This design was run with a modified .lib file in place of the original IHP SG13G2 PDK's. Gate delays, capacitances and power were changed (see the excerpt below), so these are not the results of the original IHP SG13G2. The PDK's .lef, .gds and wire RC files are unchanged.

--- config.mk ---
export PLATFORM = ihp-sg13g2
export DESIGN_NAME = heap_feeder
export DESIGN_NICKNAME = d
export VERILOG_FILES = /design/src/rtl/heap_feeder_pkg.sv /design/src/rtl/heap_window_ram.sv /design/src/rtl/heap_feeder.sv
export SDC_FILE = /design/constraint.sdc
export NUM_CORES = 1
export LEC_CHECK = 0
export BUFFER_PORTS_ARGS = -buffer_cell sg13g2_buf_2
export CAP_MARGIN = 20
export CELL_PAD_IN_SITES_DETAIL_PLACEMENT = 2
export CELL_PAD_IN_SITES_GLOBAL_PLACEMENT = 2
export CORE_UTILIZATION = 33
export CTS_CLUSTER_SIZE = 6
export DETAILED_ROUTE_END_ITERATION = 7
export LIB_FILES = /design/modified/sg13g2_stdcell_typ_1p20V_25C.lib
export PLACE_DENSITY_LB_ADDON = 0.25
export SYNTH_ARGS = -nofsm -noshare
export SYNTH_HDL_FRONTEND = slang
export SYNTH_SLANG_ARGS = --single-unit
--- constraint.sdc ---
create_clock -name clk -period 2.6 [get_ports clk]
set_input_delay 0.26 -clock clk [delete_from_list [all_inputs] [get_ports clk]]
set_output_delay 0.26 -clock clk [all_outputs]
set_load 0.005 [all_outputs]
--- src/rtl/heap_feeder_pkg.sv ---
// Shared definitions for the heap feeder: FSM state encoding, strobe timing
// legality check and an address-width helper.
package heap_feeder_pkg;

    typedef enum logic [1:0] {
        IDLE   = 2'd0,
        STROBE = 2'd1,
        GAP    = 2'd2
    } feeder_state_t;

    // The strobe needs at least one high cycle and at least one low cycle
    // before the block returns to IDLE.
    function automatic bit fs_timing_legal(input int unsigned fs_high,
                                           input int unsigned fs_period);
        return (fs_high >= 1) && (fs_period >= fs_high + 2);
    endfunction

    // Index width for a table of the given depth, never less than one bit.
    function automatic int unsigned addr_bits(input int unsigned depth);
        return (depth > 1) ? $clog2(depth) : 1;
    endfunction

endpackage

--- src/rtl/heap_window_ram.sv ---
// Sliding-window sample storage: DEPTH x (WIDTH+1), single port,
// synchronous read with read-before-write at the shared address.
// READ_EN=0 drops the read register; rd_data then reads as zero.
module heap_window_ram
    import heap_feeder_pkg::*;
#(
    parameter int WIDTH   = 31,
    parameter int DEPTH   = 31,
    parameter bit READ_EN = 1'b1
) (
    input  logic                         clk,
    input  logic                         we,
    input  logic [addr_bits(DEPTH)-1:0]  addr,
    input  logic [WIDTH:0]               wr_data,
    input  logic                         rd_en,
    output logic [WIDTH:0]               rd_data
);

    logic [WIDTH:0] mem [DEPTH];

    // Write port; contents are deliberately not cleared by reset.
    always_ff @(posedge clk) begin
        if (we) begin
            mem[addr] <= wr_data;
        end
    end

    if (READ_EN) begin : g_read
        // Registered read of the entry about to be overwritten (old value).
        always_ff @(posedge clk) begin
            if (rd_en) begin
                rd_data <= mem[addr];
            end
        end
    end else begin : g_no_read
        logic unused_sink;
        assign unused_sink = rd_en ^ (^mem[addr]);
        assign rd_data     = '0;
    end

endmodule

--- src/rtl/heap_feeder.sv ---
// Heap feeder: accepts samples from a valid/ready source, presents each to
// the sorter with an fs strobe of FS_HIGH cycles and throttles acceptance to
// one per FS_PERIOD cycles, while tracking a WINDOW_LENGTH sliding window.
// Optional eviction reporting is enabled by defining HEAP_FEEDER_EVICT_EN.
module heap_feeder
    import heap_feeder_pkg::*;
#(
    parameter int WIDTH         = 31,
    parameter int WINDOW_LENGTH = 31,
    parameter int FS_HIGH       = 2,
    parameter int FS_PERIOD     = 8
) (
    input  logic                                   clk,
    input  logic                                   rst,
    input  logic                                   in_valid,
    output logic                                   in_ready,
    input  logic [WIDTH:0]                         in_data,
    output logic                                   fs,
    output logic                                   en_rec_in,
    output logic [WIDTH:0]                         data_in,
    output logic                                   window_full,
    output logic [$clog2(WINDOW_LENGTH+1)-1:0]     sample_count,
    output logic                                   evict_valid,
    output logic [WIDTH:0]                         evict_data
);

    localparam int unsigned PTR_W = addr_bits(WINDOW_LENGTH);
    localparam int unsigned CNT_W = $clog2(WINDOW_LENGTH + 1);
    localparam int unsigned TMR_W = addr_bits(FS_PERIOD);

    if (!fs_timing_legal(FS_HIGH, FS_PERIOD)) begin : g_bad_timing
        $error("heap_feeder: FS_PERIOD must be >= FS_HIGH+2 and FS_HIGH >= 1");
    end

    feeder_state_t      state, state_next;
    logic [TMR_W-1:0]   tmr, tmr_next;
    logic [PTR_W-1:0]   wr_ptr;
    logic               accept;

    assign in_ready    = (state == IDLE);
    assign accept      = in_valid && in_ready;
    assign window_full = (sample_count == CNT_W'(WINDOW_LENGTH));

    // State and phase timer registers.
    always_ff @(posedge clk) begin
        if (rst) begin
            state <= IDLE;
            tmr   <= '0;
        end else begin
            state <= state_next;
            tmr   <= tmr_next;
        end
    end

    // Next state: FS_HIGH cycles in STROBE, FS_PERIOD-FS_HIGH-1 in GAP.
    always_comb begin
        state_next = state;
        tmr_next   = tmr;
        unique case (state)
            IDLE: begin
                if (accept) begin
                    state_next = STROBE;
                    tmr_next   = TMR_W'(FS_HIGH - 1);
                end
            end
            STROBE: begin
                if (tmr == '0) begin
                    state_next = GAP;
                    tmr_next   = TMR_W'(FS_PERIOD - FS_HIGH - 2);
                end else begin
                    tmr_next = tmr - TMR_W'(1);
                end
            end
            GAP: begin
                if (tmr == '0) begin
                    state_next = IDLE;
                end else begin
                    tmr_next = tmr - TMR_W'(1);
                end
            end
            default: state_next = IDLE;
        endcase
    end

    // Registered strobe so the sorter sees a clean level with no decode glitches.
    always_ff @(posedge clk) begin
        if (rst) begin
            fs <= 1'b0;
        end else begin
            fs <= (state_next == STROBE);
        end
    end

    // Sample capture, record enable, window pointer and fill count.
    always_ff @(posedge clk) begin
        if (rst) begin
            data_in      <= '0;
            en_rec_in    <= 1'b0;
            wr_ptr       <= '0;
            sample_count <= '0;
        end else if (accept) begin
            data_in   <= in_data;
            en_rec_in <= 1'b1;
            wr_ptr    <= (wr_ptr == PTR_W'(WINDOW_LENGTH - 1)) ? '0 : wr_ptr + PTR_W'(1);
            if (!window_full) begin
                sample_count <= sample_count + CNT_W'(1);
            end
        end
    end

`ifdef HEAP_FEEDER_EVICT_EN
    localparam bit READ_EN = 1'b1;
`else
    localparam bit READ_EN = 1'b0;
`endif

    logic [WIDTH:0] ram_rd_data;

    heap_window_ram #(
        .WIDTH   (WIDTH),
        .DEPTH   (WINDOW_LENGTH),
        .READ_EN (READ_EN)
    ) u_ram (
        .clk     (clk),
        .we      (accept),
        .addr    (wr_ptr),
        .wr_data (in_data),
        .rd_en   (accept),
        .rd_data (ram_rd_data)
    );

`ifdef HEAP_FEEDER_EVICT_EN
    // Eviction pulse one cycle after an acceptance into a full window.
    always_ff @(posedge clk) begin
        if (rst) begin
            evict_valid <= 1'b0;
        end else begin
            evict_valid <= accept && window_full;
        end
    end

    // The RAM read register is not reset; gating keeps evict_data at zero
    // outside the pulse, including straight after reset.
    assign evict_data = evict_valid ? ram_rd_data : '0;
`else
    logic ram_rd_unused;
    assign ram_rd_unused = ^ram_rd_data;
    assign evict_valid   = 1'b0;
    assign evict_data    = '0;
`endif

endmodule

--- ihp-sg13g2_excerpts/config.mk ---
# From ihp-sg13g2/config.mk (excerpt)
# The design's config.mk overrides what is set with ?=.
export DONT_USE_CELLS += \
sg13g2_lgcp_1 \
sg13g2_sighold \
sg13g2_slgcp_1 \
sg13g2_dfrbp_2
export IO_PLACER_V ?= Metal2
export IO_PLACER_H ?= Metal3
export MIN_ROUTING_LAYER    ?= Metal2
export MAX_ROUTING_LAYER    ?= Metal5
--- ihp-sg13g2_excerpts/tech.lef ---
# From ihp-sg13g2/lef/sg13g2_tech.lef (excerpt)
LAYER Metal1
  TYPE ROUTING ;
  DIRECTION HORIZONTAL ;
  PITCH 0.42 ;
  WIDTH 0.16 ;
END Metal1
LAYER Metal2
  TYPE ROUTING ;
  DIRECTION VERTICAL ;
  PITCH 0.48 ;
  WIDTH 0.20 ;
END Metal2
LAYER Metal3
  TYPE ROUTING ;
  DIRECTION HORIZONTAL ;
  PITCH 0.42 ;
  WIDTH 0.20 ;
END Metal3
LAYER Metal4
  TYPE ROUTING ;
  DIRECTION VERTICAL ;
  PITCH 0.48 ;
  WIDTH 0.20 ;
END Metal4
LAYER Metal5
  TYPE ROUTING ;
  DIRECTION HORIZONTAL ;
  PITCH 0.42 ;
  WIDTH 0.20 ;
END Metal5
# From ihp-sg13g2/lef/sg13g2_stdcell.lef (excerpt)
SITE CoreSite
  CLASS CORE ;
  SIZE 0.48 BY 3.78 ;
END CoreSite
--- ihp-sg13g2_excerpts/setRC.tcl ---
# From ihp-sg13g2/setRC.tcl (excerpt)
# Resistance in kohm and capacitance in pF, per um of wire. Final timing uses extracted values instead.
set_layer_rc -layer Metal2 -resistance 2.53519E-03 -capacitance 1.69121E-04
set_layer_rc -layer Metal3 -resistance 1.54329E-03 -capacitance 1.82832E-04
set_layer_rc -layer Metal4 -resistance 6.31424E-04 -capacitance 1.66454E-04
set_layer_rc -layer Metal5 -resistance 6.84051E-04 -capacitance 8.57431E-05
set_wire_rc -signal -resistance 2.07259E-03 -capacitance 1.73072E-04
set_wire_rc -clock -resistance 2.48603E-03 -capacitance 1.44812E-04
--- ihp-sg13g2_excerpts/modified/cells.lib ---
/* modified .lib (not the original values) */
/* Excerpt of the modified library that the flow read. Cells: for some kinds of gate, the type with
   the most total area after synthesis (run 1). Some cells of the worst setup path after synthesis
   (run 1) are included. Delay tables are given for some arcs of that path, cut to the rows and
   columns near its slews and loads. Further tables are examples, with their first few index points
   only. Other cells, attributes and tables are omitted. */
/* /design/modified/sg13g2_stdcell_typ_1p20V_25C.lib (modified) */
library (sg13g2_stdcell_typ_1p20V_25C) {
  delay_model : table_lookup;
  capacitive_load_unit (1,pf);
  leakage_power_unit : "1pW";
  time_unit : "1ns";
  voltage_unit : "1V";
  input_threshold_pct_fall : 50;
  input_threshold_pct_rise : 50;
  nom_voltage : 1.2;
  output_threshold_pct_fall : 50;
  output_threshold_pct_rise : 50;
  slew_lower_threshold_pct_fall : 20;
  slew_lower_threshold_pct_rise : 20;
  slew_upper_threshold_pct_fall : 80;
  slew_upper_threshold_pct_rise : 80;
  power_lut_template (POWER_7x7ds1) {
    variable_1 : input_transition_time;
    variable_2 : total_output_net_capacitance;
  }
  lu_table_template (TIMING_DELAY_7x7ds1) {
    variable_1 : input_net_transition;
    variable_2 : total_output_net_capacitance;
  }
  power_lut_template (passive_POWER_7x1ds1) {
    variable_1 : input_transition_time;
  }
  cell (sg13g2_a21oi_2) {
    area : 14.5152;
    cell_leakage_power : 302.209;
    pin (Y) {
      direction : "output";
      function : "!((A1*A2)+B1)";
      timing () {
        related_pin : "A2";
        timing_sense : negative_unate;
        timing_type : combinational;
        cell_fall (TIMING_DELAY_7x7ds1) {
          index_1 ("0.0186, 0.0966, 0.174");
          index_2 ("0.001, 0.0468, 0.078");
          values ( \
            "0.0517209, 0.175165, 0.256623", \
            "0.0872496, 0.222646, 0.30475", \
            "0.110028, 0.263627, 0.349128" \
          );
        }
      }
      internal_power () {
        related_pin : "B1";
        rise_power (POWER_7x7ds1) {
          index_1 ("0.0186, 0.0966");
          index_2 ("0.001, 0.0468, 0.078");
          values ( \
            "0.00500546, 0.00615699, 0.00606313", \
            "0.00498998, 0.00565891, 0.00559926" \
          );
        }
      }
    }
    pin (A1) {
      direction : "input";
      capacitance : 0.0065106;
    }
    pin (A2) {
      direction : "input";
      capacitance : 0.00680991;
    }
    pin (B1) {
      direction : "input";
      capacitance : 0.00631692;
    }
  }
  cell (sg13g2_and2_1) {
    area : 9.072;
    cell_leakage_power : 306.87;
    pin (X) {
      direction : "output";
      function : "(A*B)";
      timing () {
        related_pin : "A";
        timing_sense : positive_unate;
        timing_type : combinational;
        cell_rise (TIMING_DELAY_7x7ds1) {
          index_1 ("0.0186, 0.0966");
          index_2 ("0.001, 0.0234, 0.039");
          values ( \
            "0.0483972, 0.0986099, 0.130513", \
            "0.0718957, 0.122819, 0.154667" \
          );
        }
      }
    }
    pin (A) {
      direction : "input";
      capacitance : 0.00363586;
    }
    pin (B) {
      direction : "input";
      capacitance : 0.00362665;
    }
  }
  cell (sg13g2_buf_1) {
    area : 7.2576;
    cell_leakage_power : 204.086;
    pin (X) {
      direction : "output";
      function : "A";
    }
    pin (A) {
      direction : "input";
      capacitance : 0.00285187;
    }
  }
  cell (sg13g2_buf_16) {
    area : 45.36;
    pin (X) {
      direction : "output";
      function : "A";
      timing () {
        related_pin : "A";
        timing_sense : positive_unate;
        timing_type : combinational;
        cell_fall (TIMING_DELAY_7x7ds1) {
          index_1 ("0.0186, 0.0966");
          index_2 ("0.001, 0.3744");
          values ( \
            "0.0656478, 0.134742", \
            "0.104163, 0.174604" \
          );
        }
      }
    }
    pin (A) {
      direction : "input";
      capacitance : 0.0214829;
    }
  }
  cell (sg13g2_dfrbpq_1) {
    area : 48.9888;
    cell_leakage_power : 556.462;
    pin (Q) {
      direction : "output";
      function : "IQ";
      timing () {
        related_pin : "CLK";
        timing_sense : non_unate;
        timing_type : rising_edge;
        cell_fall (TIMING_DELAY_7x7ds1) {
          index_1 ("0.0186, 0.0966");
          index_2 ("0.0234, 0.039");
          values ( \
            "0.188206, 0.219358", \
            "0.222168, 0.253443" \
          );
        }
      }
    }
    pin (CLK) {
      direction : "input";
      capacitance : 0.00390525;
      internal_power () {
        rise_power (passive_POWER_7x1ds1) {
          index_1 ("0.0186, 0.0966, 0.174");
          values ( \
            "0.0194424, 0.0187625, 0.0188089" \
          );
        }
      }
    }
    pin (D) {
      direction : "input";
      capacitance : 0.00200166;
    }
    pin (RESET_B) {
      direction : "input";
      capacitance : 0.00717219;
    }
    ff (IQ,IQN) {
      clear : "RESET_B'";
      clocked_on : "CLK";
      next_state : "D";
    }
  }
  cell (sg13g2_inv_1) {
    area : 5.4432;
    cell_leakage_power : 137.347;
    pin (Y) {
      direction : "output";
      function : "!(A)";
      timing () {
        related_pin : "A";
        timing_sense : negative_unate;
        timing_type : combinational;
        cell_rise (TIMING_DELAY_7x7ds1) {
          index_1 ("0.0186, 0.0966, 0.174");
          index_2 ("0.001, 0.0234");
          values ( \
            "0.024472, 0.101027", \
            "0.0474017, 0.151581", \
            "0.0588566, 0.191626" \
          );
        }
      }
    }
    pin (A) {
      direction : "input";
      capacitance : 0.00389973;
    }
  }
  cell (sg13g2_nand2_1) {
    area : 7.2576;
    cell_leakage_power : 91.8075;
    pin (Y) {
      direction : "output";
      function : "!(A*B)";
      internal_power () {
        related_pin : "B";
        rise_power (POWER_7x7ds1) {
          index_1 ("0.0186, 0.0966");
          index_2 ("0.001, 0.0234, 0.039");
          values ( \
            "0.00343349, 0.00369318, 0.00364974", \
            "0.00316497, 0.00345357, 0.00346272" \
          );
        }
      }
    }
    pin (A) {
      direction : "input";
      capacitance : 0.00354969;
    }
    pin (B) {
      direction : "input";
      capacitance : 0.00366309;
    }
  }
  cell (sg13g2_nand2_2) {
    area : 10.8864;
    pin (Y) {
      direction : "output";
      function : "!(A*B)";
      timing () {
        related_pin : "B";
        timing_sense : negative_unate;
        timing_type : combinational;
        cell_fall (TIMING_DELAY_7x7ds1) {
          index_1 ("0.0186, 0.0966");
          index_2 ("0.0468, 0.078, 0.1296");
          values ( \
            "0.146504, 0.219645, 0.34042", \
            "0.187168, 0.261097, 0.382205" \
          );
        }
      }
    }
    pin (A) {
      direction : "input";
      capacitance : 0.00687769;
    }
    pin (B) {
      direction : "input";
      capacitance : 0.00702715;
    }
  }
  cell (sg13g2_nor2_2) {
    area : 10.8864;
    pin (Y) {
      direction : "output";
      function : "!(A+B)";
      timing () {
        related_pin : "A";
        timing_sense : negative_unate;
        timing_type : combinational;
        cell_rise (TIMING_DELAY_7x7ds1) {
          index_1 ("0.0186, 0.0966");
          index_2 ("0.001, 0.0234");
          values ( \
            "0.029546, 0.0796523", \
            "0.0470461, 0.102674" \
          );
        }
      }
    }
    pin (A) {
      direction : "input";
      capacitance : 0.00690595;
    }
    pin (B) {
      direction : "input";
      capacitance : 0.00666914;
    }
  }
  cell (sg13g2_nor3_1) {
    area : 9.072;
    cell_leakage_power : 194.922;
    pin (Y) {
      direction : "output";
      function : "!(A+B+C)";
    }
    pin (A) {
      direction : "input";
      capacitance : 0.00358307;
    }
    pin (B) {
      direction : "input";
      capacitance : 0.00359649;
    }
    pin (C) {
      direction : "input";
      capacitance : 0.00344952;
    }
  }
  cell (sg13g2_o21ai_1) {
    area : 9.072;
    cell_leakage_power : 225.419;
    pin (Y) {
      direction : "output";
      function : "!((A1+A2)*B1)";
      timing () {
        related_pin : "A1";
        timing_sense : negative_unate;
        timing_type : combinational;
        cell_rise (TIMING_DELAY_7x7ds1) {
          index_1 ("0.0186, 0.0966, 0.174");
          index_2 ("0.001, 0.0234, 0.039");
          values ( \
            "0.0501311, 0.16772, 0.248238", \
            "0.0715112, 0.192024, 0.272754", \
            "0.085413, 0.212824, 0.293849" \
          );
        }
      }
    }
    pin (A1) {
      direction : "input";
      capacitance : 0.00387728;
    }
    pin (A2) {
      direction : "input";
      capacitance : 0.00384169;
    }
    pin (B1) {
      direction : "input";
      capacitance : 0.00369107;
    }
  }
  cell (sg13g2_or2_1) {
    area : 9.072;
    cell_leakage_power : 135.576;
    pin (X) {
      direction : "output";
      function : "(A+B)";
      timing () {
        related_pin : "A";
        timing_sense : positive_unate;
        timing_type : combinational;
        cell_rise (TIMING_DELAY_7x7ds1) {
          index_1 ("0.0186, 0.0966");
          index_2 ("0.001, 0.0234, 0.039");
          values ( \
            "0.0383294, 0.0831919, 0.112726", \
            "0.0636007, 0.108819, 0.13839" \
          );
        }
      }
    }
    pin (A) {
      direction : "input";
      capacitance : 0.00338219;
    }
    pin (B) {
      direction : "input";
      capacitance : 0.00314705;
    }
  }
  cell (sg13g2_tiehi) {
    area : 7.2576;
    cell_leakage_power : 69.0987;
    pin (L_HI) {
      direction : "output";
      function : "1";
    }
  }
  cell (sg13g2_xnor2_1) {
    area : 14.5152;
    cell_leakage_power : 391.482;
    pin (Y) {
      direction : "output";
      function : "!(A^B)";
      timing () {
        related_pin : "A";
        timing_sense : non_unate;
        timing_type : combinational;
        cell_rise (TIMING_DELAY_7x7ds1) {
          index_1 ("0.0186, 0.0966, 0.174");
          index_2 ("0.001, 0.0234");
          values ( \
            "0.0603797, 0.206921", \
            "0.090951, 0.242627", \
            "0.109942, 0.273467" \
          );
        }
      }
    }
    pin (A) {
      direction : "input";
      capacitance : 0.00798294;
    }
    pin (B) {
      direction : "input";
      capacitance : 0.0072254;
    }
  }
}
(results with the modified .lib)
* Word level (Yosys, flattened, before mapping)
Index checks and enable logic that the tools add are counted.
** Word-level totals
- Bits in registers :: 44
- Latch bits :: 0
- Memory bits (writable) :: 0
- ROM bits :: 0
- Bits of input ports :: 35
- Output and inout port bits :: 74
- Logic and storage cells :: 29
- Memories :: 0
** Cells by class
- Add/subtract/negate cells :: 2
- $mul :: 0
- Divide/modulo/power cells :: 0
- Order comparisons :: 0
- Equality and inequality tests :: 6
- Shift-type cells :: 0
- Muxes and demuxes :: 8
- Bitwise operators :: 1
- Reduce and logical (&&, ||, !) cells :: 6
** Operator list (number)
- $mux 3 :: 3
- $pmux 3 s3 :: 1
- $mux 2 :: 3
- $pmux 2 s3 :: 1
- $add 5x1->5 const B :: 1
- $eq 5x5->1 const B :: 1
- $eq 2x1->1 const B :: 2
- $logic_not 3->1 :: 1
- $reduce_and 3->1 :: 1
- $reduce_bool 3->1 :: 1
- $sub 3x1->3 const B :: 1
- $eq 2x2->1 const B :: 1
- $logic_not 2->1 :: 1
- $ne 2x1->1 const B :: 1
- $ne 2x2->1 const B :: 1
- $reduce_and 2->1 :: 1
- $logic_and 1x1->1 :: 1
- $not 1->1 :: 1

* Depth between registers and ports, before layout
Gate-level depths: netlist (run 1).
- Depth in word-level cells :: 5
- Depth in mapped cells :: 7
- Gate-level depth less buffers :: 4

* Least setup slack after synthesis (run 1)
Ideal clock, no wire load.
- Path kind :: register to register
- Start point :: register state[0]
- End point :: register data_in[18]
- Library setup time :: 0.127 ns
- Arrival :: 0.820 ns
- Required time :: 2.473 ns
- Path slack :: 1.652 ns
- Cell stages (with the launch flop) :: 7
- Path buffers :: 2
- Period minus slack after synthesis :: 0.948 ns
- Cell sequence :: dfrbpq_1 -> buf_16 -> nor2_2 -> nand2_2 -> buf_8 -> nand2_2 -> a21oi_2
** Between the ends
- Word-level cells in the longest chain between the ends :: 2
** Ends and longest elaborated chain
- from (decl) :: RTL line heap_feeder.sv:35 : feeder_state_t state, state_next;
- from (signal assigned) :: RTL line heap_feeder.sv:50 : state <= state_next;
- $logic_not 2->1 :: RTL line heap_feeder.sv:40 : assign in_ready = (state == IDLE);
- via in_ready :: RTL line heap_feeder.sv:16 : output logic in_ready,
- $logic_and 1x1->1 :: RTL line heap_feeder.sv:41 : assign accept = in_valid && in_ready;
- to (signal assigned) :: RTL line heap_feeder.sv:102 : data_in <= in_data;
- to (decl) :: RTL line heap_feeder.sv:20 : output logic [WIDTH:0] data_in,
The timed path passes the listed nets, and every way through them passes these cells.
A chain may end at the register's enable or synchronous reset.

* Worst setup path after layout (run 1)
- Start point :: register state[1]
- End point :: register data_in[21]
** Between the ends
- Word-level cells in the longest chain between the ends :: 2
** Ends and longest elaborated chain (RTL line)
- $logic_not 2->1 :: heap_feeder.sv:40
- $logic_and 1x1->1 :: heap_feeder.sv:41
Every way passes these cells.

* Cells and area after synthesis (run 1), for the excerpt's cell types
** Instances and area
- dfrbpq_1 :: number 43, area of all instances 2106.5 um2
- a21oi_2 :: number 28, area of all instances 406.4 um2
- nand2_1 :: number 41, area of all instances 297.6 um2
- nand2_2 :: number 27, area of all instances 293.9 um2
- buf_1 :: number 36, area of all instances 261.3 um2
- buf_16 :: number 2, area of all instances 90.7 um2
- nor3_1 :: number 8, area of all instances 72.6 um2
- inv_1 :: number 6, area of all instances 32.7 um2
- nor2_2 :: number 2, area of all instances 21.8 um2
- and2_1 :: number 2, area of all instances 18.1 um2
- xnor2_1 :: number 1, area of all instances 14.5 um2
- o21ai_1 :: number 1, area of all instances 9.1 um2
- or2_1 :: number 1, area of all instances 9.1 um2
- tiehi :: number 1, area of all instances 7.3 um2
- types not in the excerpt (15) :: number 40, area of all instances 497.1 um2
- total :: number 239, area of all instances 4138.6 um2

* Cell delays on the worst setup path before layout (run 1)
Ideal clock, no wire load.
** Launch
- Path kind :: register to register
- Launch clock arrival :: 0.0000 ns
** Arc by arc
- dfrbpq_1 :: pins CLK->Q, transitions rise->fall, input transition 0.0000 ns, load capacitance 0.0261 pF, cell delay 0.1855 ns, arrival at the output 0.1855 ns
- buf_16 :: pins A->X, transitions fall->fall, input transition 0.0781 ns, load capacitance 0.0468 pF, cell delay 0.1036 ns, arrival at the output 0.2892 ns
- nor2_2 :: pins A->Y, transitions fall->rise, input transition 0.0277 ns, load capacitance 0.0197 pF, cell delay 0.0740 ns, arrival at the output 0.3632 ns
- nand2_2 :: pins B->Y, transitions rise->fall, input transition 0.0740 ns, load capacitance 0.0530 pF, cell delay 0.1899 ns, arrival at the output 0.5531 ns
- buf_8 :: pins A->X, transitions fall->fall, input transition 0.1818 ns, load capacitance 0.0673 pF, cell delay 0.1574 ns, arrival at the output 0.7105 ns
- nand2_2 :: pins B->Y, transitions fall->rise, input transition 0.0478 ns, load capacitance 0.0069 pF, cell delay 0.0474 ns, arrival at the output 0.7579 ns
- a21oi_2 :: pins A2->Y, transitions rise->fall, input transition 0.0362 ns, load capacitance 0.0020 pF, cell delay 0.0625 ns, arrival at the output 0.8204 ns
** At the end point
- Arrival :: 0.8204 ns
- Required time :: 2.4726 ns
- Path slack :: 1.6522 ns

(results with the modified .lib)
==> metrics.txt, run 1 <==
global-route wire length before repair=13.85 mm; P_leak=551.4 nW; DRT iter0 DRCs=56; CTS buffer count=9; hold path start=in_data[13]; end of the worst register-to-register path=data_in[21]; clock sinks=43; DRC viols=0; vias in the first global route=1906; starting density of the core=0.3390; Post-DP Area=4968 um2; kind of start point of the critical path=flop; Max-Cap Viols=0; cell row count=29; overflow left after global routing=0; Critical Path Sink=data_in[21]; initial antenna violation count=0; sequential-to-total area share from yosys stat=0.5090; most frequent cells in the layout=buf_2, dfrbpq_1, tiehi; most common cell after layout, fill and taps aside=buf_2; worst-path maximum fanout=8; WP data arrival=1.60 ns; CP required=2.73 ns; Clock Skews=0.001459 ns; WS Path Type=flop to flop; peak supply drop=7.786 mV; worst r2r path cells=7; final hold violation count=0; max-fanout violation count=0; Routed WL=9.115 mm; all-layer global routing usage=0.05786; fin area=5126 um2; IO buf count=75; setup slack on the worst flop-to-flop path=1.13 ns; CTS tree=done; post-route ant nets=0; Max Fclk=682.5 MHz; CP startpoint=state[1]; drt wl/cell=24.31 um; post-DP HPWL=7.626 mm; Worst Setup End Kind=flop; Post-Syn Instances=239; Die ar.=21610 um2; total power draw=2.329 mW; unrepaired setup endpoints after global routing=false; router iterations before antenna repair=4; Period Utilization, post-route=0.5635; core box area=12210 um2; PD cells=454.3 nW/um2; Yosys cell types=29; Die Ht=147.0 um; synthesis-to-finish area growth=23.85%; Fill cells=854; via count=1691; CTS Hold Buffers Added=0; Worst Tran Pin Value=0.3089 ns; post-layout min period=1.465 ns; CTS Buffer Depth=2; Mapped Area=4139 um2; CTS H-tree depth=3; die width=147.0 um; final setup vio count=0; Yosys warnings=1; worst rel slew slack=0.8768; worst min-delay path category=primary input to flop; Worst-Skew Late Latency=0.25 ns; tap cells=0; syn avg cell area=17.32 um2; outcome=completed; #FFs+latches synth=43; largest net degree at the start of global routing=9; # Post-CTS Setup Buffers=0; fin. max-slew vios=0; r2r startpoint=state[1]; Clock transition at path regs=0.05 ns; Multi-input gate area=1459 um2; share of layout cells above drive strength 1=0.3787; DR vias/cell=4.509; Setup TNS Final=0 ns; I/O pin cnt=109; post-CTS sizing=0; Reg area=2107 um2; Final Core Density=0.4199; nets@finish=407; GPL Wtd Cong=0.4914; CTS root buf=buf_4; number of diodes=0
==> worst min path at each step <==
stage                                 end  slack [ns]  cells after the start
final                         data_in[13]        0.20                      3
after global routing          data_in[23]        0.18                      3
after CTS                     data_in[20]        0.19                      3
after detailed placement         state[0]        0.23                      1
after global placement           state[0]        0.22                      1
after floorplan           sample_count[3]        0.27                      2
==> synthesized netlist by cell type <==
library cell   n  area share
a21oi_2       28       0.098
nand2b_2       1      0.0035
buf_1         36       0.063
nor2b_1        3      0.0066
tiehi          1      0.0018
buf_8          7       0.040
nand2_2       27       0.071
and2_1         2      0.0044
o21ai_1        1      0.0022
or2_1          1      0.0022
buf_2          1      0.0022
tielo          1      0.0018
a221oi_1       3       0.011
and3_1         1      0.0031
dfrbpq_1      43        0.51
xor2_1         1      0.0035
buf_16         2       0.022
nor3_1         8       0.018
a21o_1         1      0.0031
a22oi_1        1      0.0026
nor4_1         1      0.0026
nor2_1         3      0.0053
xnor2_1        1      0.0035
inv_1          6      0.0079
nand2_1       41       0.072
nand4_1        1      0.0026
nor2_2         2      0.0053
a21oi_1       13       0.028
nand2b_1       2      0.0044
==> layer usage <==
layer	GRT usage	share of wire	wire, um
Metal4	0	0.0036	33
Metal3	0.08417	0.41	3700
Metal2	0.1559	0.59	5382
Metal5	0	0	0
==> cell families (layout without fill, tap and decap cells) <==
group | count (synthesis) | count (layout) | synth area share
AOI/OAI and AO/OA | 47 | 47 | 0.1451
xor gates and xnor gates | 2 | 2 | 0.007015
buffers and inverters | 52 | 114 | 0.1350
DFF | 43 | 43 | 0.5090
other | 2 | 76 | 0.003507
and+or+nand+nor | 93 | 93 | 0.2004
==> cell type report <==
class,count,area share
sequential,43,0.4110
timing repair buffer,94,0.1596
multi-input combinational,142,0.2846
clock buffer,9,0.02549
inverter,6,0.006372
clock inverter,5,0.005310
tie,76,0.1076
==> state kept, by name (all words and copies together) (netlist names) <==
register      cells
state             2
sample_count      5
en_rec_in         1
data_in          32
tmr               3
==> worst max-delay path, stage by stage, from the launching register on <==
cell and delay (ns):
dfrbpq_1 0.18, buf_1 0.20, nor2_2 0.09, nand2_2 0.11
buf_1 0.21, buf_1 0.32, nand2_2 0.13, a21oi_2 0.11
==> report_power, final <==
part           switching, mW  internal [mW]  total, mW
registers             0.0290           1.69       1.72
logic                  0.145          0.116      0.261
clock network          0.189          0.158      0.347
==> through the flow <==
| step | hold slack (ns) | std cells | setup WS (ns) |
|---|---|---|---|
| after floorplan | 0.2717 | 313 | 1.652 |
| after global placement | 0.2156 | 361 | 1.146 |
| after detailed placement | 0.2250 | 361 | 1.099 |
| after CTS | 0.1899 | 375 | 1.077 |
| after global routing | 0.1840 | 375 | 0.9462 |
| final | 0.2034 | 375 | 1.135 |
(Power assumes the default switching activity.)
==> inputs of run 2 (changes only) <==
--- a/config.mk
+++ b/config.mk
@@ -9,7 +9,7 @@
 export CAP_MARGIN = 20
 export CELL_PAD_IN_SITES_DETAIL_PLACEMENT = 2
 export CELL_PAD_IN_SITES_GLOBAL_PLACEMENT = 2
-export CORE_UTILIZATION = 33
+export CORE_UTILIZATION = 27
 export CTS_CLUSTER_SIZE = 6
 export DETAILED_ROUTE_END_ITERATION = 7
 export LIB_FILES = /design/modified/sg13g2_stdcell_typ_1p20V_25C.lib
==> constraint.sdc (replaced) <==
create_clock -name clk -period 1.2 [get_ports clk]
set_input_delay 0.12 -clock clk [delete_from_list [all_inputs] [get_ports clk]]
set_output_delay 0.12 -clock clk [all_outputs]
set_load 0.005 [all_outputs]
(results with the modified .lib)
==> metrics.txt, run 2 (synthesis gave the netlist of run 1 again) <==
outcome=completed (unchanged); end of the worst register-to-register path=data_in[6] (was data_in[21]); WS Path Type=flop to flop (unchanged); Worst-Skew Late Latency=0.26 ns (was 0.25 ns); WP data arrival=1.21 ns (was 1.60 ns); Max-Cap Viols=0 (unchanged); Period Utilization, post-route=0.9027 (was 0.5635); setup slack on the worst flop-to-flop path=0.12 ns (was 1.13 ns); worst rel slew slack=0.9026 (was 0.8768); Routed Metal4 length=10 um (was 33 um); Clock transition at path regs=0.06 ns (was 0.05 ns); DRT iter0 DRCs=44 (was 56); Die ar.=25220 um2 (was 21610 um2); starting density of the core=0.2774 (was 0.3390); Fill cells=1076 (was 854); clock sinks=43 (unchanged); most frequent cells in the layout=buf_2, dfrbpq_1, tiehi (unchanged); DRC viols=0 (unchanged); nets@finish=411 (was 407); drt wl/cell=24.92 um (was 24.31 um); largest net degree at the start of global routing=9 (unchanged); hold path start=rst (was in_data[13]); kind of start point of the critical path=flop (unchanged); CTS buffer count=9 (unchanged); CTS Buffer Depth=2 (unchanged); Metal3 WL=3.882 mm (was 3.700 mm); max-fanout violation count=0 (unchanged); peak supply drop=7.616 mV (was 7.786 mV); Metal2 WL=5.551 mm (was 5.382 mm); worst hold path depth=2 (was 3); Routed WL=9.444 mm (was 9.115 mm); worst min-delay path category=primary input to flop (unchanged); # Post-CTS Setup Buffers=0 (unchanged); Setup TNS Final=0 ns (unchanged); via count=1712 (was 1691); post-DP HPWL=7.712 mm (was 7.626 mm); overflow left after global routing=0 (unchanged); largest registers=data_in (32), sample_count (5), tmr (3) (unchanged); PD cells=980.8 nW/um2 (was 454.3 nW/um2); core box area=14920 um2 (was 12210 um2); Post-DP Area=5035 um2 (was 4968 um2); global-route wire length before repair=14.24 mm (was 13.85 mm); Final Core Density=0.3480 (was 0.4199); final hold violation count=0 (unchanged); slowest cell on the critical path=dfrbpq_1 (was buf_1); dpl ws=0.1206 ns (was 1.099 ns); worst r2r path cells=6 (was 7); r2r startpoint=state[1] (unchanged); router iterations before antenna repair=4 (unchanged); worst-path maximum fanout=8 (unchanged); die width=158.8 um (was 147.0 um); fin. max-slew vios=0 (unchanged); synthesis-to-finish area growth=25.47% (was 23.85%); CP delay by family, top=simple AND/OR/NAND/NOR gates (was buffers and inverters); Worst Tran Pin Value=0.2443 ns (was 0.3089 ns); Clock Skews=0.008924 ns (was 0.001459 ns); hold slack=0.04313 ns (was 0.2034 ns); hold-critical path endpoint=data_in[11] (was data_in[13]); post-layout min period=1.083 ns (was 1.465 ns); Most flops, register=data_in (unchanged); total power draw=5.093 mW (was 2.329 mW); share of layout cells above drive strength 1=0.4011 (was 0.3787); cell row count=32 (was 29); GPL Wtd Cong=0.5208 (was 0.4914); CTS H-tree depth=3 (unchanged); IO buf count=75 (unchanged); unrepaired setup endpoints after global routing=false (unchanged); delay of the slowest cell on the worst path=0.21 ns (was 0.32 ns); CTS tree=done (unchanged); critical-path cell list=nand2b_1 > nor2_2 > buf_8 > buf_1 > nand2_1 > a21oi_1 (was buf_1 > nor2_2 > nand2_2 > buf_1 > buf_1 > nand2_2 > a21oi_2); DR top layer=Metal4 (unchanged); DR vias/cell=4.517 (was 4.509); CP Buf/Inv Count=2 (was 3); Final WS setup=0.1168 ns (was 1.135 ns); Non-Filler Instances=379 (was 375); Die Ht=158.8 um (was 147.0 um); final setup vio count=0 (unchanged); max reg flops=32 (unchanged); Max Fclk=923.2 MHz (was 682.5 MHz); initial antenna violation count=0 (unchanged); P_leak=742.7 nW (was 551.4 nW); Worst Setup End Kind=flop (unchanged); CTS Hold Buffers Added=0 (unchanged); fin area=5193 um2 (was 5126 um2); vias in the first global route=1998 (was 1906); tap cells=0 (unchanged); post-route ant nets=0 (unchanged); post-CTS sizing=0 (unchanged); I/O pin cnt=109 (unchanged); all-layer global routing usage=0.05124 (was 0.05786); Placed Cells=365 (was 361); CTS root buf=buf_4 (unchanged); number of diodes=0 (unchanged); CP required=1.33 ns (was 2.73 ns); most common cell after layout, fill and taps aside=buf_2 (unchanged)
-- run 2: cell count changes in the layout (fill, tap and decap cells not counted) --
cell,previous run,this run
buf_8,0,1
buf_1,19,13
buf_2,75,83
buf_4,9,10
-- run 2: how the worst max path moves through the flow --
stage                     slack [ns]  startpoint  cells after the start     endpoint
final                           0.12    state[1]                      6   data_in[6]
after global routing            0.01    state[1]                      6  data_in[26]
after CTS                       0.09    state[1]                      6   data_in[6]
after detailed placement        0.12    in_valid                      7  data_in[21]
after global placement          0.17    in_valid                      7  data_in[28]
after floorplan                 0.25    state[0]                      6  data_in[18]
-- run 2: area by class of cell --
class / instances / area, um2 / share of cell area
sequential: 43 / 2107 / 0.4057
multi-input combinational: 142 / 1459 / 0.2809
timing repair buffer: 98 / 885.4 / 0.1705
tie: 76 / 551.6 / 0.1062
clock buffer: 9 / 130.6 / 0.02516
inverter: 6 / 32.66 / 0.006289
clock inverter: 5 / 27.22 / 0.005241
-- run 2: layer usage --
layer | vias to the layer above | global-route usage
Metal5 | - | 0
Metal1 | 983 | -
Metal4 | 0 | 0
Metal2 | 727 | 0.1387
Metal3 | 2 | 0.07410
-- run 2: worst register-to-register path: stages, from the launching register on --
cell	delay, ns
dfrbpq_1	0.21
nand2b_1	0.17
nor2_2	0.09
buf_8	0.11
buf_1	0.15
nand2_1	0.11
a21oi_1	0.12
-- run 2: power breakdown --
group	switching [mW]	internal (mW)
Clock	0.430	0.342
Sequential	0.0723	3.66
Combinational	0.314	0.271
==> inputs of run 3 (changes only) <==
--- a/config.mk
+++ b/config.mk
@@ -9,7 +9,7 @@
 export CAP_MARGIN = 20
 export CELL_PAD_IN_SITES_DETAIL_PLACEMENT = 2
 export CELL_PAD_IN_SITES_GLOBAL_PLACEMENT = 2
-export CORE_UTILIZATION = 27
+export CORE_UTILIZATION = 30
 export CTS_CLUSTER_SIZE = 6
 export DETAILED_ROUTE_END_ITERATION = 7
 export LIB_FILES = /design/modified/sg13g2_stdcell_typ_1p20V_25C.lib
==> constraint.sdc (replaced) <==
create_clock -name clk -period 1.1 [get_ports clk]
set_input_delay 0.11 -clock clk [delete_from_list [all_inputs] [get_ports clk]]
set_output_delay 0.11 -clock clk [all_outputs]
set_load 0.005 [all_outputs]
(results with the modified .lib)
==> metrics.txt, run 3 (synthesis gave the netlist of run 1 again) <==
outcome=completed (unchanged); Worst Tran Pin Value=0.2947 ns (was 0.2443 ns); initial antenna violation count=0 (unchanged); nets@finish=411 (unchanged); DR top layer=Metal4 (unchanged); Post-DP Area=5057 um2 (was 5035 um2); PD cells=1067 nW/um2 (was 980.8 nW/um2); core box area=13280 um2 (was 14920 um2); IO buf count=75 (unchanged); tap cells=0 (unchanged); global-route wire length before repair=14.62 mm (was 14.24 mm); most frequent cells in the layout=buf_2, dfrbpq_1, tiehi (unchanged); worst hold path depth=3 (was 2); # Post-CTS Setup Buffers=0 (unchanged); kind of start point of the critical path=flop (unchanged); Max Fclk=1006 MHz (was 923.2 MHz); unrepaired setup endpoints after global routing=false (unchanged); Worst-Skew Late Latency=0.26 ns (about the same); max-fanout violation count=0 (unchanged); r2r startpoint=state[0] (was state[1]); Die Ht=152.5 um (was 158.8 um); Routed WL=9.451 mm (was 9.444 mm); post-layout min period=0.9939 ns (was 1.083 ns); post-DP HPWL=7.829 mm (was 7.712 mm); CTS tree=done (unchanged); Metal3 WL=4.110 mm (was 3.882 mm); WP data arrival=1.14 ns (was 1.21 ns); DRT iter0 DRCs=78 (was 44); most common cell after layout, fill and taps aside=buf_2 (unchanged); fin. max-slew vios=0 (unchanged); number of diodes=0 (unchanged); Setup TNS Final=0 ns (unchanged); I/O pin cnt=109 (unchanged); CTS Buffer Depth=2 (unchanged); cell row count=30 (was 32); CTS root buf=buf_4 (unchanged); Clock transition at path regs=0.06 ns (about the same); WS Path Type=flop to flop (unchanged); drt wl/cell=24.94 um (was 24.92 um); share of layout cells above drive strength 1=0.4116 (was 0.4011); Period Utilization, post-route=0.9036 (was 0.9027); Clock Skews=0.003694 ns (was 0.008924 ns); Max-Cap Viols=0 (unchanged); P_leak=630.1 nW (was 742.7 nW); CP startpoint=state[0] (was state[1]); largest registers=data_in (32), sample_count (5), tmr (3) (unchanged); starting density of the core=0.3116 (was 0.2774); worst rel slew slack=0.8825 (was 0.9026); Worst Setup End Kind=flop (unchanged); synthesis-to-finish area growth=26.48% (was 25.47%); largest net degree at the start of global routing=9 (unchanged); setup slack on the worst flop-to-flop path=0.11 ns (was 0.12 ns); Routed Metal4 length=7 um (was 10 um); all-layer global routing usage=0.05699 (was 0.05124); CP required=1.25 ns (was 1.33 ns); worst-path maximum fanout=8 (unchanged); Die ar.=23240 um2 (was 25220 um2); final setup vio count=0 (unchanged); worst min-delay path category=primary input to flop (unchanged); end of the worst register-to-register path=data_in[31] (was data_in[6]); Metal2 WL=5.334 mm (was 5.551 mm); max reg flops=32 (unchanged); final hold violation count=0 (unchanged); CTS buffer count=9 (unchanged); vias in the first global route=2106 (was 1998); die width=152.5 um (was 158.8 um); CTS H-tree depth=3 (unchanged); clock sinks=43 (unchanged); peak supply drop=37.40 mV (was 7.616 mV); router iterations before antenna repair=4 (unchanged); DR vias/cell=4.599 (was 4.517); overflow left after global routing=0 (unchanged); GPL Wtd Cong=0.5058 (was 0.5208); fin area=5235 um2 (was 5193 um2); Most flops, register=data_in (unchanged); DRC viols=0 (unchanged); Critical Path Sink=data_in[31] (was data_in[6]); via count=1743 (was 1712); post-route ant nets=0 (unchanged); worst r2r path cells=6 (unchanged)
## run 3: worst max-delay path, stage by stage (launching register included)
cell	delay, ns
dfrbpq_1	0.25
nor2_2	0.08
nand2_2	0.05
buf_2	0.18
buf_1	0.15
nand2_2	0.08
a21oi_2	0.09
## run 3: routing by layer
metal / track usage / vias to the layer above
Metal1: - / 979
Metal3: 0.08876 / 2
Metal2: 0.1462 / 762
Metal4: 0 / 0
Metal5: 0 / -
## run 3: final cells by class
type,instances,area (um2)
clock buffers,9,130.6
clock inverters,5,27.22
fillers,917,8047
inverters,6,32.66
multi-input cells,142,1459
flip-flops and latches,43,2107
tie cells,76,551.6
repair buffers,98,927.2
## run 3: worst min path at each step
stage / from / end / slack [ns]
2_1_floorplan: rst / data_in[1] / 0.17
3_3_place_gp: sample_count[4] / sample_count[3] / 0.29
3_5_place_dp: sample_count[4] / sample_count[3] / 0.29
4_1_cts: in_data[5] / data_in[5] / 0.02
5_1_grt: in_data[5] / data_in[5] / 0.01
6_report: in_data[5] / data_in[5] / 0.03
## run 3: power by group
group | switching (mW) | internal (mW)
combinational | 0.354 | 0.325
sequential | 0.0746 | 4.00
clock | 0.459 | 0.373
total | 0.887 | 4.70
## run 3: through the flow
stage | worst slack, ns | hold WS [ns] | power, mW | cells | utilization
5_1_grt | 0.01482 | 0.01336 | 5.767 | 379 | 0.3941
3_5_place_dp | 0.05027 | 0.2935 | 4.804 | 365 | 0.3807
2_1_floorplan | 0.1522 | 0.1668 | 4.638 | 313 | -
6_report | 0.1061 | 0.03177 | 5.584 | 379 | 0.3941
3_3_place_gp | 0.08356 | 0.2924 | 4.789 | 365 | 0.3807
4_1_cts | 0.02996 | 0.02078 | 5.607 | 379 | 0.3926
## run 3: what timing repair did
item / CTS / global route
hold buffers: 0 / 0
resized for setup: 0 / 5
setup endpoints to repair: 0 / 14
